The PDK used here is ASAP7 with modified .lib files: the timing, capacitance and power values were changed, while the .lef, .gds and wire RC files are unchanged. All results below are for the modified .lib, and differ from what the original PDK gives.

File: config.mk
export PLATFORM = asap7
export DESIGN_NAME = reg_file_bank
export DESIGN_NICKNAME = d
export VERILOG_FILES = /design/src/rtl/regfile_pkg.sv /design/src/rtl/nbit_demux.sv /design/src/rtl/reg_file_bank.sv
export SDC_FILE = /design/constraint.sdc
export NUM_CORES = 2
export LEC_CHECK = 0
export ABC_AREA = 0
export BUFFER_PORTS_ARGS = -buffer_cell BUFx2_ASAP7_75t_R
export CORE_ASPECT_RATIO = 1.75
export CORE_UTILIZATION = 50
export CORNER = TC
export DETAILED_ROUTE_END_ITERATION = 16
export GPL_TIMING_DRIVEN = 1
export HOLD_SLACK_MARGIN = 2.0
export PLACE_DENSITY = 0.76
export SETUP_SLACK_MARGIN = 30.0
export SLEW_MARGIN = 20
export SYNTH_ARGS = -nofsm -noshare
export SYNTH_HDL_FRONTEND = slang
export SYNTH_SLANG_ARGS = --single-unit
export TC_NLDM_LIB_FILES = /design/modified/asap7sc7p5t_AO_RVT_TT_nldm_211120.lib /design/modified/asap7sc7p5t_INVBUF_RVT_TT_nldm_220122.lib /design/modified/asap7sc7p5t_OA_RVT_TT_nldm_211120.lib /design/modified/asap7sc7p5t_SIMPLE_RVT_TT_nldm_211120.lib /design/modified/asap7sc7p5t_SEQ_RVT_TT_nldm_220123.lib
File: constraint.sdc
# times in ps, capacitances in fF
create_clock -name Clk -period 360 [get_ports Clk]
set_clock_uncertainty 10 [all_clocks]
set_input_delay 72 -clock Clk [delete_from_list [all_inputs] [get_ports Clk]]
set_output_delay 72 -clock Clk [all_outputs]
set_load 10 [all_outputs]
File: src/rtl/regfile_pkg.sv
// ----------------------------------------------------------------------------
// regfile_pkg
//   Shared constants and types for the processor register file slice.
//
//   Contents:
//     REG_SELECT_WIDTH  default register index width
//     REG_DATA_WIDTH    default register / data-port width
//     REG_COUNT         number of registers for the default index width
//     ZERO_REG_IDX      index of the register that may be hard-wired to zero
//     reg_addr_t        register index type (default width)
//     reg_data_t        register data type (default width)
//     isZeroReg()       true when an index names the zero register
// ----------------------------------------------------------------------------
package regfile_pkg;

  localparam int REG_SELECT_WIDTH = 5;
  localparam int REG_DATA_WIDTH   = 32;
  localparam int REG_COUNT        = 2 ** REG_SELECT_WIDTH;

  localparam int ZERO_REG_IDX = 0;

  typedef logic [REG_SELECT_WIDTH-1:0] reg_addr_t;
  typedef logic [REG_DATA_WIDTH-1:0]   reg_data_t;

  // Index comparison against the zero register, independent of index width.
  function automatic logic isZeroReg(input int unsigned idx);
    return (idx == ZERO_REG_IDX);
  endfunction

endpackage : regfile_pkg

File: src/rtl/nbit_demux.sv
// ----------------------------------------------------------------------------
// nbit_demux
//   1-to-2**SELECT_WIDTH demultiplexer. Routes the single input bit to the
//   output selected by DeMuxSel; every other output is 0. Used as the
//   register-file write-enable decoder (input = write strobe, select = index).
//
//   Parameters:
//     SELECT_WIDTH  select width; output count = 2**SELECT_WIDTH
//
//   Ports:
//     DeMuxIn   in   1              bit to route
//     DeMuxSel  in   SELECT_WIDTH   destination output index
//     DeMuxOut  out  2**SELECT_WIDTH  one-hot copy of DeMuxIn (all 0 if In=0)
// ----------------------------------------------------------------------------
module nbit_demux #(
  parameter int SELECT_WIDTH = 5
) (
  input  logic                         DeMuxIn,
  input  logic [SELECT_WIDTH-1:0]      DeMuxSel,
  output logic [(2**SELECT_WIDTH)-1:0] DeMuxOut
);

  always_comb begin
    DeMuxOut           = '0;
    DeMuxOut[DeMuxSel] = DeMuxIn;
  end

endmodule : nbit_demux

File: src/rtl/reg_file_bank.sv
// ----------------------------------------------------------------------------
// reg_file_bank
//   General-purpose register file for the multicycle datapath. Holds
//   2**SELECT_WIDTH registers of DATA_WIDTH bits, written through a one-hot
//   enable vector produced by nbit_demux, and read through two registered
//   ports that double as the datapath A/B latches.
//
//   Parameters:
//     SELECT_WIDTH  register index width (register count = 2**SELECT_WIDTH)
//     DATA_WIDTH    register and data-port width
//     ZERO_REG      1: register 0 ignores writes and always reads 0
//
//   Build option:
//     REG_FILE_WRITE_BYPASS_EN  when defined, a read launched on the same edge
//                               as a write to the same index returns the new
//                               WriteData; otherwise it returns the old value.
//
//   Ports:
//     Clk         in   1                rising-edge clock
//     Reset       in   1                synchronous active-high reset; clears
//                                       all registers and both read latches
//     RegWrite    in   1                write strobe
//     WriteAddr   in   SELECT_WIDTH     destination register index
//     WriteData   in   DATA_WIDTH       write data
//     ReadEn      in   1                1: both read latches load this edge
//     ReadAddrA   in   SELECT_WIDTH     port A source index
//     ReadAddrB   in   SELECT_WIDTH     port B source index
//     ReadDataA   out  DATA_WIDTH       registered port A data
//     ReadDataB   out  DATA_WIDTH       registered port B data
//     WriteEnVec  out  2**SELECT_WIDTH  combinational one-hot write enables
// ----------------------------------------------------------------------------
module reg_file_bank
  import regfile_pkg::*;
#(
  parameter int SELECT_WIDTH = REG_SELECT_WIDTH,
  parameter int DATA_WIDTH   = REG_DATA_WIDTH,
  parameter int ZERO_REG     = 1
) (
  input  logic                         Clk,
  input  logic                         Reset,
  input  logic                         RegWrite,
  input  logic [SELECT_WIDTH-1:0]      WriteAddr,
  input  logic [DATA_WIDTH-1:0]        WriteData,
  input  logic                         ReadEn,
  input  logic [SELECT_WIDTH-1:0]      ReadAddrA,
  input  logic [SELECT_WIDTH-1:0]      ReadAddrB,
  output logic [DATA_WIDTH-1:0]        ReadDataA,
  output logic [DATA_WIDTH-1:0]        ReadDataB,
  output logic [(2**SELECT_WIDTH)-1:0] WriteEnVec
);

  localparam int REG_NUM = 2 ** SELECT_WIDTH;
  localparam logic [SELECT_WIDTH-1:0] ZERO_ADDR = SELECT_WIDTH'(ZERO_REG_IDX);
  localparam bit ZERO_ON = (ZERO_REG != 0);

  // --------------------------------------------------------------------------
  // Write-enable decode
  // --------------------------------------------------------------------------
  nbit_demux #(
    .SELECT_WIDTH (SELECT_WIDTH)
  ) writeDecoder (
    .DeMuxIn  (RegWrite),
    .DeMuxSel (WriteAddr),
    .DeMuxOut (WriteEnVec)
  );

  // Per-register load enables: the decoder output with the zero register
  // masked off when it is hard-wired. WriteEnVec itself stays unmasked so the
  // debug view always reflects the raw decode.
  logic [REG_NUM-1:0] loadEn;

  always_comb begin
    loadEn = WriteEnVec;
    if (ZERO_ON) begin
      loadEn[ZERO_REG_IDX] = 1'b0;
    end
  end

  // --------------------------------------------------------------------------
  // Register storage
  // --------------------------------------------------------------------------
  logic [DATA_WIDTH-1:0] regs [REG_NUM];

  always_ff @(posedge Clk) begin
    if (Reset) begin
      for (int i = 0; i < REG_NUM; i++) begin
        regs[i] <= '0;
      end
    end else begin
      for (int i = 0; i < REG_NUM; i++) begin
        if (loadEn[i]) begin
          regs[i] <= WriteData;
        end
      end
    end
  end

  // --------------------------------------------------------------------------
  // Read-port source selection
  //   Priority: zero register (if hard-wired) > same-edge bypass (if built)
  //   > stored value. The zero check must win over bypass so a write aimed
  //   at register 0 can never leak through a read port.
  // --------------------------------------------------------------------------
  logic                  zeroHitA;
  logic                  zeroHitB;
  logic                  bypassHitA;
  logic                  bypassHitB;
  logic [DATA_WIDTH-1:0] nextA;
  logic [DATA_WIDTH-1:0] nextB;

  always_comb begin
    zeroHitA = ZERO_ON && (ReadAddrA == ZERO_ADDR);
    zeroHitB = ZERO_ON && (ReadAddrB == ZERO_ADDR);
  end

`ifdef REG_FILE_WRITE_BYPASS_EN
  always_comb begin
    bypassHitA = RegWrite && (ReadAddrA == WriteAddr);
    bypassHitB = RegWrite && (ReadAddrB == WriteAddr);
  end
`else
  // Without forwarding a same-edge read sees the value stored before the
  // write, which is exactly what the flop array presents this cycle.
  always_comb begin
    bypassHitA = 1'b0;
    bypassHitB = 1'b0;
  end
`endif

  always_comb begin
    nextA = regs[ReadAddrA];
    if (zeroHitA) begin
      nextA = '0;
    end else if (bypassHitA) begin
      nextA = WriteData;
    end
  end

  always_comb begin
    nextB = regs[ReadAddrB];
    if (zeroHitB) begin
      nextB = '0;
    end else if (bypassHitB) begin
      nextB = WriteData;
    end
  end

  // --------------------------------------------------------------------------
  // Read latches (datapath A/B). Hold when ReadEn is low.
  // --------------------------------------------------------------------------
  always_ff @(posedge Clk) begin
    if (Reset) begin
      ReadDataA <= '0;
      ReadDataB <= '0;
    end else if (ReadEn) begin
      ReadDataA <= nextA;
      ReadDataB <= nextB;
    end
  end

endmodule : reg_file_bank

File: asap7_excerpts/config.mk
# From asap7/config.mk (excerpt)
# The design's config.mk overrides what is set with ?=.
export DONT_USE_CELLS          = *x1p*_ASAP7* *xp*_ASAP7*
export DONT_USE_CELLS          += SDF* ICG*
export IO_PLACER_H             ?= M4
export IO_PLACER_V             ?= M5
export MIN_ROUTING_LAYER       ?= M2
export MIN_CLK_ROUTING_LAYER   ?= M4
export MAX_ROUTING_LAYER       ?= M7
File: asap7_excerpts/tech.lef
# From asap7/lef/asap7_tech_1x_201209.lef (excerpt)
LAYER M1
  TYPE ROUTING ;
  DIRECTION VERTICAL ;
  PITCH 0.036 ;
  WIDTH 0.018 ;
END M1
LAYER M2
  TYPE ROUTING ;
  DIRECTION HORIZONTAL ;
  WIDTH 0.018 ;
  PITCH 0.045 0.036 ;
END M2
LAYER M3
  TYPE ROUTING ;
  DIRECTION VERTICAL ;
  PITCH 0.036 ;
  WIDTH 0.018 ;
END M3
LAYER M4
  TYPE ROUTING ;
  DIRECTION HORIZONTAL ;
  PITCH 0.048 ;
  WIDTH 0.024 ;
END M4
LAYER M5
  TYPE ROUTING ;
  DIRECTION VERTICAL ;
  PITCH 0.048 ;
  WIDTH 0.024 ;
END M5
LAYER M6
  TYPE ROUTING ;
  DIRECTION HORIZONTAL ;
  PITCH 0.064 ;
  WIDTH 0.032 ;
END M6
LAYER M7
  TYPE ROUTING ;
  DIRECTION VERTICAL ;
  PITCH 0.064 ;
  WIDTH 0.032 ;
  TYPE ROUTING ;
  DIRECTION VERTICAL ;
END M7
# From asap7/lef/asap7sc7p5t_28_R_1x_220121a.lef (excerpt)
SITE asap7sc7p5t
  CLASS CORE ;
  SIZE 0.054 BY 0.270 ;
END asap7sc7p5t
File: asap7_excerpts/setRC.tcl
# From asap7/setRC.tcl (excerpt)
# Resistance in kohm and capacitance in fF, per um of wire. Final timing uses extracted values instead.
set_layer_rc -layer M2 -resistance 4.62311E-02 -capacitance 1.84542E-01
set_layer_rc -layer M3 -resistance 3.63251E-02 -capacitance 1.53955E-01
set_layer_rc -layer M4 -resistance 2.03083E-02 -capacitance 1.89434E-01
set_layer_rc -layer M5 -resistance 1.93005E-02 -capacitance 1.71593E-01
set_layer_rc -layer M6 -resistance 1.18619E-02 -capacitance 1.76146E-01
set_layer_rc -layer M7 -resistance 1.25311E-02 -capacitance 1.47030E-01
set_wire_rc -signal -resistance 3.23151E-02 -capacitance 1.73323E-01
set_wire_rc -clock -resistance 5.13971E-02 -capacitance 1.44549E-01
File: asap7_excerpts/modified/cells.lib
/* Modified .lib (not the original ASAP7 values) */
/* An excerpt, not the whole library; the values are the modified ones that the flow read. Cells:
   for some kinds of gate, the type with the most total area after synthesis. It also covers part of
   the worst setup path after layout. Delay tables are given for some arcs of that path, cut to the
   rows and columns near its slews and loads. The other tables are samples, cut to their first index
   points. All files have the units and conditions of the first. Everything else is left out. */
/* /design/modified/asap7sc7p5t_AO_RVT_TT_nldm_211120.lib (modified) */
library (asap7sc7p5t_AO_RVT_TT_nldm_211120) {
  delay_model : table_lookup;
  capacitive_load_unit (1,ff);
  leakage_power_unit : "1pW";
  time_unit : "1ps";
  voltage_unit : "1V";
  nom_voltage : 0.7;
  lu_table_template (delay_template_7x7_x1) {
    variable_1 : input_net_transition;
    variable_2 : total_output_net_capacitance;
  }
  cell (AO21x1_ASAP7_75t_R) {
    area : 0.08748;
    leakage_power () {
      value : 118.906;
    }
    pin (Y) {
      direction : output;
      function : "(A1 * A2) + (B)";
      timing () {
        related_pin : "A1";
        timing_sense : positive_unate;
        timing_type : combinational;
        cell_rise (delay_template_7x7_x1) {
          index_1 ("5, 10");
          index_2 ("0.72, 1.44");
          values ( \
            "15.4822, 18.521", \
            "16.511, 19.5483" \
          );
        }
      }
    }
    pin (A1) {
      direction : input;
      capacitance : 0.505983;
      rise_capacitance : 0.505983;
      fall_capacitance : 0.498206;
    }
    pin (A2) {
      direction : input;
      capacitance : 0.518718;
      rise_capacitance : 0.518718;
      fall_capacitance : 0.518345;
    }
    pin (B) {
      direction : input;
      capacitance : 0.519371;
      rise_capacitance : 0.513704;
      fall_capacitance : 0.519371;
    }
  }
}
/* /design/modified/asap7sc7p5t_INVBUF_RVT_TT_nldm_220122.lib (modified) */
library (asap7sc7p5t_INVBUF_RVT_TT_nldm_211120) {
  lu_table_template (delay_template_7x7_x1) {
    variable_1 : input_net_transition;
    variable_2 : total_output_net_capacitance;
  }
  cell (BUFx2_ASAP7_75t_R) {
    area : 0.0729;
    leakage_power () {
      value : 107.777;
    }
    pin (Y) {
      direction : output;
      function : "A";
      timing () {
        related_pin : "A";
        timing_sense : positive_unate;
        timing_type : combinational;
        cell_rise (delay_template_7x7_x1) {
          index_1 ("5, 10");
          index_2 ("1.44, 2.88");
          values ( \
            "19.1958, 22.9541", \
            "21.2108, 24.8901" \
          );
        }
      }
    }
    pin (A) {
      direction : input;
      capacitance : 0.438109;
      rise_capacitance : 0.438109;
      fall_capacitance : 0.438069;
    }
  }
  cell (BUFx3_ASAP7_75t_R) {
    area : 0.08748;
    pin (Y) {
      direction : output;
      function : "A";
      timing () {
        related_pin : "A";
        timing_sense : positive_unate;
        timing_type : combinational;
        cell_rise (delay_template_7x7_x1) {
          index_1 ("10, 20, 40");
          index_2 ("1.44, 2.88, 5.76, 11.52");
          values ( \
            "19.161, 21.8435, 26.5684, 35.3994", \
            "22.8472, 25.5031, 30.1963, 38.9325", \
            "28.7024, 31.4373, 36.209, 45.0554" \
          );
        }
      }
    }
    pin (A) {
      direction : input;
      capacitance : 0.516264;
      rise_capacitance : 0.516264;
      fall_capacitance : 0.516244;
    }
  }
  cell (INVx1_ASAP7_75t_R) {
    area : 0.04374;
    leakage_power () {
      value : 30.6953;
    }
    pin (Y) {
      direction : output;
      function : "!A";
    }
    pin (A) {
      direction : input;
      capacitance : 0.60133;
      rise_capacitance : 0.60133;
      fall_capacitance : 0.601058;
    }
  }
  cell (INVx2_ASAP7_75t_R) {
    area : 0.05832;
    pin (Y) {
      direction : output;
      function : "!A";
      timing () {
        related_pin : "A";
        timing_sense : negative_unate;
        timing_type : combinational;
        cell_rise (delay_template_7x7_x1) {
          index_1 ("40, 80");
          index_2 ("1.44, 2.88");
          values ( \
            "18.1401, 24.5019", \
            "24.4304, 33.236" \
          );
        }
      }
    }
    pin (A) {
      direction : input;
      capacitance : 1.15703;
      rise_capacitance : 1.15703;
      fall_capacitance : 1.15586;
    }
  }
}
/* /design/modified/asap7sc7p5t_OA_RVT_TT_nldm_211120.lib (modified) */
library (asap7sc7p5t_OA_RVT_TT_nldm_211120) {
  lu_table_template (delay_template_7x7_x1) {
    variable_1 : input_net_transition;
    variable_2 : total_output_net_capacitance;
  }
  power_lut_template (power_template_7x7_x1) {
    variable_1 : input_transition_time;
    variable_2 : total_output_net_capacitance;
  }
  cell (OA211x2_ASAP7_75t_R) {
    area : 0.11664;
    leakage_power () {
      value : 125.172;
    }
    pin (Y) {
      direction : output;
      function : "(A1 * B * C) + (A2 * B * C)";
      timing () {
        related_pin : "A1";
        timing_sense : positive_unate;
        timing_type : combinational;
        cell_rise (delay_template_7x7_x1) {
          index_1 ("5, 10");
          index_2 ("1.44, 2.88");
          values ( \
            "18.4949, 21.4383", \
            "19.4855, 22.4326" \
          );
        }
      }
      internal_power () {
        related_pin : "C";
        when : "(!A1 * A2 * B)";
        rise_power (power_template_7x7_x1) {
          index_1 ("5, 10, 20");
          index_2 ("1.44, 2.88");
          values ( \
            "0.195223, 0.201635", \
            "0.193178, 0.199735", \
            "0.191722, 0.197776" \
          );
        }
      }
    }
    pin (A1) {
      direction : input;
      capacitance : 0.512497;
      rise_capacitance : 0.507279;
      fall_capacitance : 0.512497;
    }
    pin (A2) {
      direction : input;
      capacitance : 0.542753;
      rise_capacitance : 0.542484;
      fall_capacitance : 0.542753;
    }
    pin (B) {
      direction : input;
      capacitance : 0.413503;
      rise_capacitance : 0.413503;
      fall_capacitance : 0.406926;
    }
    pin (C) {
      direction : input;
      capacitance : 0.424677;
      rise_capacitance : 0.424677;
      fall_capacitance : 0.415649;
    }
  }
}
/* /design/modified/asap7sc7p5t_SIMPLE_RVT_TT_nldm_211120.lib (modified) */
library (asap7sc7p5t_SIMPLE_RVT_TT_nldm_211120) {
  lu_table_template (delay_template_7x7_x1) {
    variable_1 : input_net_transition;
    variable_2 : total_output_net_capacitance;
  }
  power_lut_template (power_template_7x7_x1) {
    variable_1 : input_transition_time;
    variable_2 : total_output_net_capacitance;
  }
  cell (AND3x2_ASAP7_75t_R) {
    area : 0.10206;
    pin (Y) {
      direction : output;
      function : "(A * B * C)";
      timing () {
        related_pin : "C";
        timing_sense : positive_unate;
        timing_type : combinational;
        cell_rise (delay_template_7x7_x1) {
          index_1 ("5, 10, 20");
          index_2 ("11.52, 23.04");
          values ( \
            "43.199, 62.4917", \
            "44.0296, 63.326", \
            "45.4857, 64.7802" \
          );
        }
      }
    }
    pin (A) {
      direction : input;
      capacitance : 0.513698;
      rise_capacitance : 0.512574;
      fall_capacitance : 0.513698;
    }
    pin (B) {
      direction : input;
      capacitance : 0.4792;
      rise_capacitance : 0.4792;
      fall_capacitance : 0.469251;
    }
    pin (C) {
      direction : input;
      capacitance : 0.508179;
      rise_capacitance : 0.508179;
      fall_capacitance : 0.497523;
    }
  }
  cell (AND4x1_ASAP7_75t_R) {
    area : 0.10206;
    leakage_power () {
      value : 93.9704;
    }
    pin (Y) {
      direction : output;
      function : "(A * B * C * D)";
    }
    pin (A) {
      direction : input;
      capacitance : 0.517319;
      rise_capacitance : 0.516313;
      fall_capacitance : 0.517319;
    }
    pin (B) {
      direction : input;
      capacitance : 0.480693;
      rise_capacitance : 0.480693;
      fall_capacitance : 0.470817;
    }
    pin (C) {
      direction : input;
      capacitance : 0.477894;
      rise_capacitance : 0.477894;
      fall_capacitance : 0.466398;
    }
    pin (D) {
      direction : input;
      capacitance : 0.493968;
      rise_capacitance : 0.493968;
      fall_capacitance : 0.482678;
    }
  }
  cell (NAND2x1_ASAP7_75t_R) {
    area : 0.08748;
    leakage_power () {
      value : 77.5502;
    }
    pin (Y) {
      direction : output;
      function : "(!A) + (!B)";
      timing () {
        related_pin : "A";
        timing_sense : negative_unate;
        timing_type : combinational;
        cell_fall (delay_template_7x7_x1) {
          index_1 ("20, 40, 80");
          index_2 ("5.76, 11.52");
          values ( \
            "20.9506, 34.2841", \
            "24.8487, 38.3053", \
            "30.9252, 45.8892" \
          );
        }
      }
      internal_power () {
        related_pin : "B";
        rise_power (power_template_7x7_x1) {
          index_1 ("5, 10");
          index_2 ("0.72, 1.44, 2.88");
          values ( \
            "0.211346, 0.219753, 0.226562", \
            "0.203031, 0.209618, 0.217237" \
          );
        }
      }
    }
    pin (A) {
      direction : input;
      capacitance : 0.92087;
      rise_capacitance : 0.92087;
      fall_capacitance : 0.887193;
    }
    pin (B) {
      direction : input;
      capacitance : 0.921008;
      rise_capacitance : 0.919624;
      fall_capacitance : 0.921008;
    }
  }
  cell (NOR2x1_ASAP7_75t_R) {
    area : 0.08748;
    leakage_power () {
      value : 53.3408;
    }
    pin (Y) {
      direction : output;
      function : "(!A * !B)";
      timing () {
        related_pin : "A";
        timing_sense : negative_unate;
        timing_type : combinational;
        cell_rise (delay_template_7x7_x1) {
          index_1 ("5, 10");
          index_2 ("0.72, 1.44");
          values ( \
            "8.45149, 11.0064", \
            "9.82071, 12.3957" \
          );
        }
      }
    }
    pin (A) {
      direction : input;
      capacitance : 0.761034;
      rise_capacitance : 0.732445;
      fall_capacitance : 0.761034;
    }
    pin (B) {
      direction : input;
      capacitance : 0.773057;
      rise_capacitance : 0.773057;
      fall_capacitance : 0.77118;
    }
  }
  cell (OR3x1_ASAP7_75t_R) {
    area : 0.08748;
    leakage_power () {
      value : 52.3568;
    }
    pin (Y) {
      direction : output;
      function : "(A) + (B) + (C)";
      timing () {
        related_pin : "A";
        timing_sense : positive_unate;
        timing_type : combinational;
        cell_rise (delay_template_7x7_x1) {
          index_1 ("5, 10");
          index_2 ("0.72, 1.44, 2.88");
          values ( \
            "10.9099, 13.4193, 18.1882", \
            "12.2839, 14.7886, 19.565" \
          );
        }
      }
    }
    pin (A) {
      direction : input;
      capacitance : 0.591509;
      rise_capacitance : 0.591509;
      fall_capacitance : 0.589412;
    }
    pin (B) {
      direction : input;
      capacitance : 0.553062;
      rise_capacitance : 0.541743;
      fall_capacitance : 0.553062;
    }
    pin (C) {
      direction : input;
      capacitance : 0.553348;
      rise_capacitance : 0.540973;
      fall_capacitance : 0.553348;
    }
  }
}
/* /design/modified/asap7sc7p5t_SEQ_RVT_TT_nldm_220123.lib (modified) */
library (asap7sc7p5t_SEQ_RVT_TT_nldm_220123) {
  lu_table_template (delay_template_7x7) {
    variable_1 : input_net_transition;
    variable_2 : total_output_net_capacitance;
  }
  power_lut_template (passive_power_template_7x1) {
    variable_1 : input_transition_time;
  }
  cell (DFFHQNx1_ASAP7_75t_R) {
    area : 0.2916;
    leakage_power () {
      value : 181.492;
    }
    pin (QN) {
      direction : output;
      function : "IQN";
      timing () {
        related_pin : "CLK";
        timing_sense : non_unate;
        timing_type : rising_edge;
        cell_rise (delay_template_7x7) {
          index_1 ("5, 10, 20");
          index_2 ("0.72, 1.44");
          values ( \
            "54.8562, 60.5574", \
            "56.8752, 62.5829", \
            "60.6874, 66.3968" \
          );
        }
      }
    }
    pin (CLK) {
      direction : input;
      capacitance : 0.417768;
      rise_capacitance : 0.417531;
      fall_capacitance : 0.417768;
      internal_power () {
        when : "(!D * !QN)";
        fall_power (passive_power_template_7x1) {
          index_1 ("5, 10, 20");
          values ( \
            "0.556622, 0.553293, 0.547571" \
          );
        }
      }
    }
    pin (D) {
      direction : input;
      capacitance : 0.491763;
      rise_capacitance : 0.491763;
      fall_capacitance : 0.489021;
    }
    ff (IQN,IQNN) {
      clocked_on : "CLK";
      next_state : "!D";
    }
  }
}
Results with the modified .lib:
# Word level (Yosys, flattened, before mapping)
# Memory sizes are Yosys's and may differ from the RTL's.
# Index checks and enable logic that the tools add are counted.
[word_totals]
n_memories = 1
ff_bits = 64
input_bits = 51
output_inout_bits = 96
ram_bits = 1024
wordCells = 170
[op_classes]
bitwise = 32
n_lt_le_gt_ge = 2
reduce_logical = 3
mux = 130
[mem_list]
columns = ["name", "words", "width", "rd", "rd_clocked_by_memory_dff", "write_ports", "line", "text"]
rows = [
  ["regs", 32, 32, 2, 0, 32, "reg_file_bank.sv:82", "logic [DATA_WIDTH-1:0] regs [REG_NUM];"],
]
[op_table]
columns = ["op", "count"]
rows = [
  ["32-bit two-way mux", 33],
  ["1-bit two-way mux", 96],
  ["32-bit bitwise AND", 1],
  ["1-bit OR", 31],
  ["5-bit zero test", 2],
  ["5-bit by 6-bit < comparator with 1-bit output (second input constant)", 1],
  ["1-bit demux with 5-bit select", 1],
  ["5-bit by 1-bit greater-or-equal comparator with 1-bit output (second input constant)", 1],
  ["1-bit logical AND", 1],
]

# Longest topological paths before layout
[logic_depth]
depth_word = 9
depth_mapped = 9
depth_no_buf = 6

# Cells and area by module
# A second synthesis with hierarchy kept.
[hier_totals]
hier_cells = 8369
hier_area_um2 = 967.573
[modules_own_cells]
columns = ["mod", "area_each_um2", "instances", "cells_per_inst", "seq_area_each_um2"]
rows = [
  ["reg_file_bank", 962.397, 1, 8315, 307.930],
  ["nbit_demux", 5.176, 1, 54, 0.000],
]

# Least setup slack after synthesis
# OpenSTA, ideal clock, no wires.
[synth_path]
path_type = "input to output"
startpoint = "in WriteAddr[3]"
endpoint = "out WriteEnVec[21]"
n_path_buf = 3
t_required_ps = 278.0
stages = 7
slack_ps = -20.2
arrival_ps = 298.2
cell_sequence = "BUFx2 -> INVx1 -> AND3x1 -> NAND2x1 -> BUFx3 -> BUFx2 -> INVx1"
[synth_between]
elab_chain_len = 5
elab_cells_between_ends = 6
classes_between = "order compare (2); mux (2); bitwise (1); reduce/logical (1)"
[synth_rtl]
columns = ["element", "line", "text"]
rows = [
  ["from (decl)", "reg_file_bank.sv:42", "input logic [SELECT_WIDTH-1:0] WriteAddr,"],
  ["5-bit by 6-bit < comparator with 1-bit output (implied by the code) / 5-bit by 1-bit greater-or-equal comparator with 1-bit output (equally long branches)", "nbit_demux.sv:25", "DeMuxOut[DeMuxSel] = DeMuxIn;"],
  ["1-bit logical AND (implied by the code)", "nbit_demux.sv:25", ""],
  ["1-bit two-way mux (implied by the code)", "nbit_demux.sv:25", ""],
  ["1-bit demux with 5-bit select *", "nbit_demux.sv:25", ""],
  ["32-bit bitwise AND (no line) *", "-", ""],
  ["to (decl)", "reg_file_bank.sv:49", "output logic [(2**SELECT_WIDTH)-1:0] WriteEnVec"],
]
# Mark *: on every way between the ends. The rest lies on a longest branch, timed or not.

# Final worst setup path
[layout_path]
startpoint = "in WriteAddr[0]"
endpoint = "out WriteEnVec[7]"
# Same word-level chain as after synthesis.

# The excerpt's cells in the synthesized netlist
[synth_cells_by_type]
columns = ["cell_type", "count", "area_um2"]
rows = [
  ["DFFHQNx1", 1056, 307.930],
  ["OA211x2", 1712, 199.688],
  ["NAND2x1", 1307, 114.336],
  ["AO21x1", 640, 55.987],
  ["BUFx2", 699, 50.957],
  ["INVx1", 608, 26.594],
  ["OR3x1", 256, 22.395],
  ["AND4x1", 129, 13.166],
  ["BUFx3", 140, 12.247],
  ["NOR2x1", 96, 8.398],
  ["INVx2", 2, 0.117],
  ["types not in the excerpt (15)", 757, 85.687],
  ["all cells", 7402, 897.501],
]

# Cell delays on the worst setup path of the routed design
# Loads are pin plus wire capacitance. Wire resistance can move a delay away from a plain table lookup.
[layout_path_start]
path_type = "input to output"
port_arrival_ps = 72.0
[layout_arcs]
columns = ["cell_type", "pins", "edges", "wire_delay_in_ps", "in_slew_ps", "output_load_fF", "cell_delay_ps", "out_arrival_ps"]
rows = [
  ["BUFx2", "A -> Y", "rise -> rise", 0.0, 0.1, 2.15, 19.0, 91.0],
  ["BUFx3", "A -> Y", "rise -> rise", 0.2, 15.6, 2.76, 23.5, 114.8],
  ["AND3x2", "C -> Y", "rise -> rise", 0.3, 14.1, 11.83, 42.2, 157.3],
  ["NAND2x1", "A -> Y", "rise -> fall", 6.3, 56.0, 7.03, 28.8, 192.3],
  ["INVx2", "A -> Y", "fall -> rise", 4.2, 46.3, 0.59, 15.1, 211.7],
  ["BUFx3", "A -> Y", "rise -> rise", 0.0, 16.5, 10.31, 35.0, 246.7],
]
[layout_path_end]
arrival_ps = 248.3
t_required_ps = 278.0
slack_ps = 29.7

Results with the modified .lib:
==> results.ini <==
[cells_and_area]
fin_nets=7332
seqCellArea_um2=308
final_cells=7847
drive_above_1_share=0.423
antennaDiodeCount=0
nFillCells=8893
area_delta_synth_final_pct=6.43
layout_common_cells=OA211x2 (1712), NAND2x1 (1299), DFFHQNx1 (1056)
multiInputGateArea_um2=495
final_common_cell=OA211x2

[floorplanning]
start_util=0.502
ioPinCount=147
die_height_um=58.0
die_width_um=34.0
num_rows=207
core_area_um2=1790
die-area_um2=1980

[routing]
drt_pre_antenna_iters=5
wl_per_cell_um=3.70
routed-via-count=75500
wirelength_mm=29.0
ant_nets=0
drc=0
drt-vias-per-instance=9.62
dr.first_iter.drc_count=2467

[global_routing]
globalRoute.totalOverflow=0
grt_pass1_wl_mm=40.4
grt_max_degree=65
grt_pass1_vias=63700
track_usage=0.168

[clocking]
tritoncts=built
cts_root_buffer=BUFx16f
cts_sinks=1056
clk_pin_slew_ps=18
clock_path_buffers=3
cts_max_level=2
cts_buffers=56
clk_latency_ps=107

[pwr]
power_density_nw_per_um2=7610
max-vdd-ir-drop_uv=6160
finalPower_mw=7.27
p_leak_nw=765

[synthesis]
synth_cells=7402
synthArstFlopShare=0
yosysSeqAreaShare=0.343
synth.distinct_cells=26
syn_area_um2=898
synthesis.nets=7453
ys_top_cells_by_area=DFFHQNx1 (34%), OA211x2 (22%), NAND2x1 (13%)
yosys.area.top_type_share=0.343
syn_area_per_cell_um2=0.121
yosys_warnings=1
ys.flop_type=DFFHQNx1
synth_area_leader_cell=DFFHQNx1
synth_seq_cells=1056

[sta]
rsz0062_at_grt=true
finalSetupViolCount=0
timing.final.crit_share=0.917
fmax_ghz=3.03
setup-tns-final_ps=0
hold_viol=0
tightest_slew_ps=179
setup_ws_ps=29.7
slew-limit-headroom=0.439
holdWs_ps=19.0
period_minus_slack_ps=330
slew_violations=0

[setup_path]
end_kind=output pin
worstPathArrival_ps=248
critPathLaunchType=primary input
crit_path_max_fanout=7
cp.required_ps=278
path_class=in2out

[placement]
placed_cells=7692
place.gp.congestion=0.635
dp_hpwl_mm=20.1
portBuffers=146
post-place-ws_ps=-7.59

[outcome]
status=finished, final reports clean

[flow_run]
cap_violations=0

[worst_hold_path]
hold_class=in2reg

what timing repair did:
| action | 4_1_cts | 5_1_grt |
|---|---|---|
| setup buffers | 30 | 16 |
| gates resized for setup | 227 | 34 |
| hold buffers | 3 | 0 |
| endpoints found under the hold margin | 36 | 0 |
| endpoints found under the setup margin | 94 | 58 |
area by class of cell:
| class | instances | area share |
|---|---|---|
| clock buffer | 69 | 0.0285 |
| multi-input combinational | 4854 | 0.518 |
| tap | 518 | 0.0158 |
| sequential | 1056 | 0.322 |
| clock inverter | 37 | 0.00408 |
| timing repair buffer | 700 | 0.0806 |
| inverter | 613 | 0.0304 |
metal layers:
metal | wire length [um] | part of all wire | global-route usage | vias to the layer above
M2 | 7860 | 0.27 | 0.330 | 41000
M1 | - | - | - | 26100
M3 | 15100 | 0.52 | 0.380 | 7370
M7 | 4 | 0.00014 | 0.000306 | -
M6 | 19 | 0.00065 | 0.0000314 | 4
M5 | 1440 | 0.050 | 0.0508 | 19
M4 | 4610 | 0.16 | 0.0517 | 1023
per-stage QoR:
| stage | util | area [um2] |
|---|---|---|
| 2_1_floorplan | - | 900 |
| 3_3_place_gp | 0.511 | 914 |
| 3_5_place_dp | 0.511 | 914 |
| 4_1_cts | 0.533 | 953 |
| 5_1_grt | 0.535 | 955 |
| 6_report | 0.535 | 955 |
Yosys cell counts, types with 96 or more instances:
cell type / n
AND4x1: 129
AO21x1: 640
BUFx2: 699
BUFx3: 140
DFFHQNx1: 1056
INVx1: 608
NAND2x1: 1307
NOR2x1: 96
OA211x2: 1712
OA21x2: 192
OR2x2: 149
OR3x1: 256
path summary, 6_finish.rpt:
check | start | cells past startpoint | slack [ps] | to
min | WriteData[18] | 2 | 19 | regs[11][18]$_SDFFCE_PN0P_
max reg2reg | regs[16][31]$_SDFFCE_PN0P_ | 6 | 122 | ReadDataB[31]$_SDFFE_PP0P_
max | WriteAddr[0] | 6 | 30 | WriteEnVec[7]
min reg2reg | regs[2][11]$_SDFFCE_PN0P_ | 2 | 68 | regs[2][11]$_SDFFCE_PN0P_
where the power goes:
group          leakage, nW  switching, mW  internal, mW  total [mW]
logic                  544          0.767         0.505        1.27
clock network         37.1           1.21          1.28        2.50
registers              183         0.0462          3.45        3.50
total                  765           2.03          5.24        7.27
sequential cells by signal, summed over array words and instances, names as in the netlist:
register   cells
regs         992
ReadDataA     32
ReadDataB     32
critical path, stage by stage:
cell and delay (ps):
BUFx2 19, BUFx3 24, AND3x2 42, NAND2x1 29, INVx2 15, BUFx3 35
logic make-up after synthesis:
| group | share of synthesized area |
|---|---|
| AOI/OAI and AO/OA | 0.342 |
| buffers and inverters | 0.107 |
| DFF | 0.343 |
| and+or+nand+nor | 0.208 |
No activity file was read; power rests on OpenSTA's default activity.
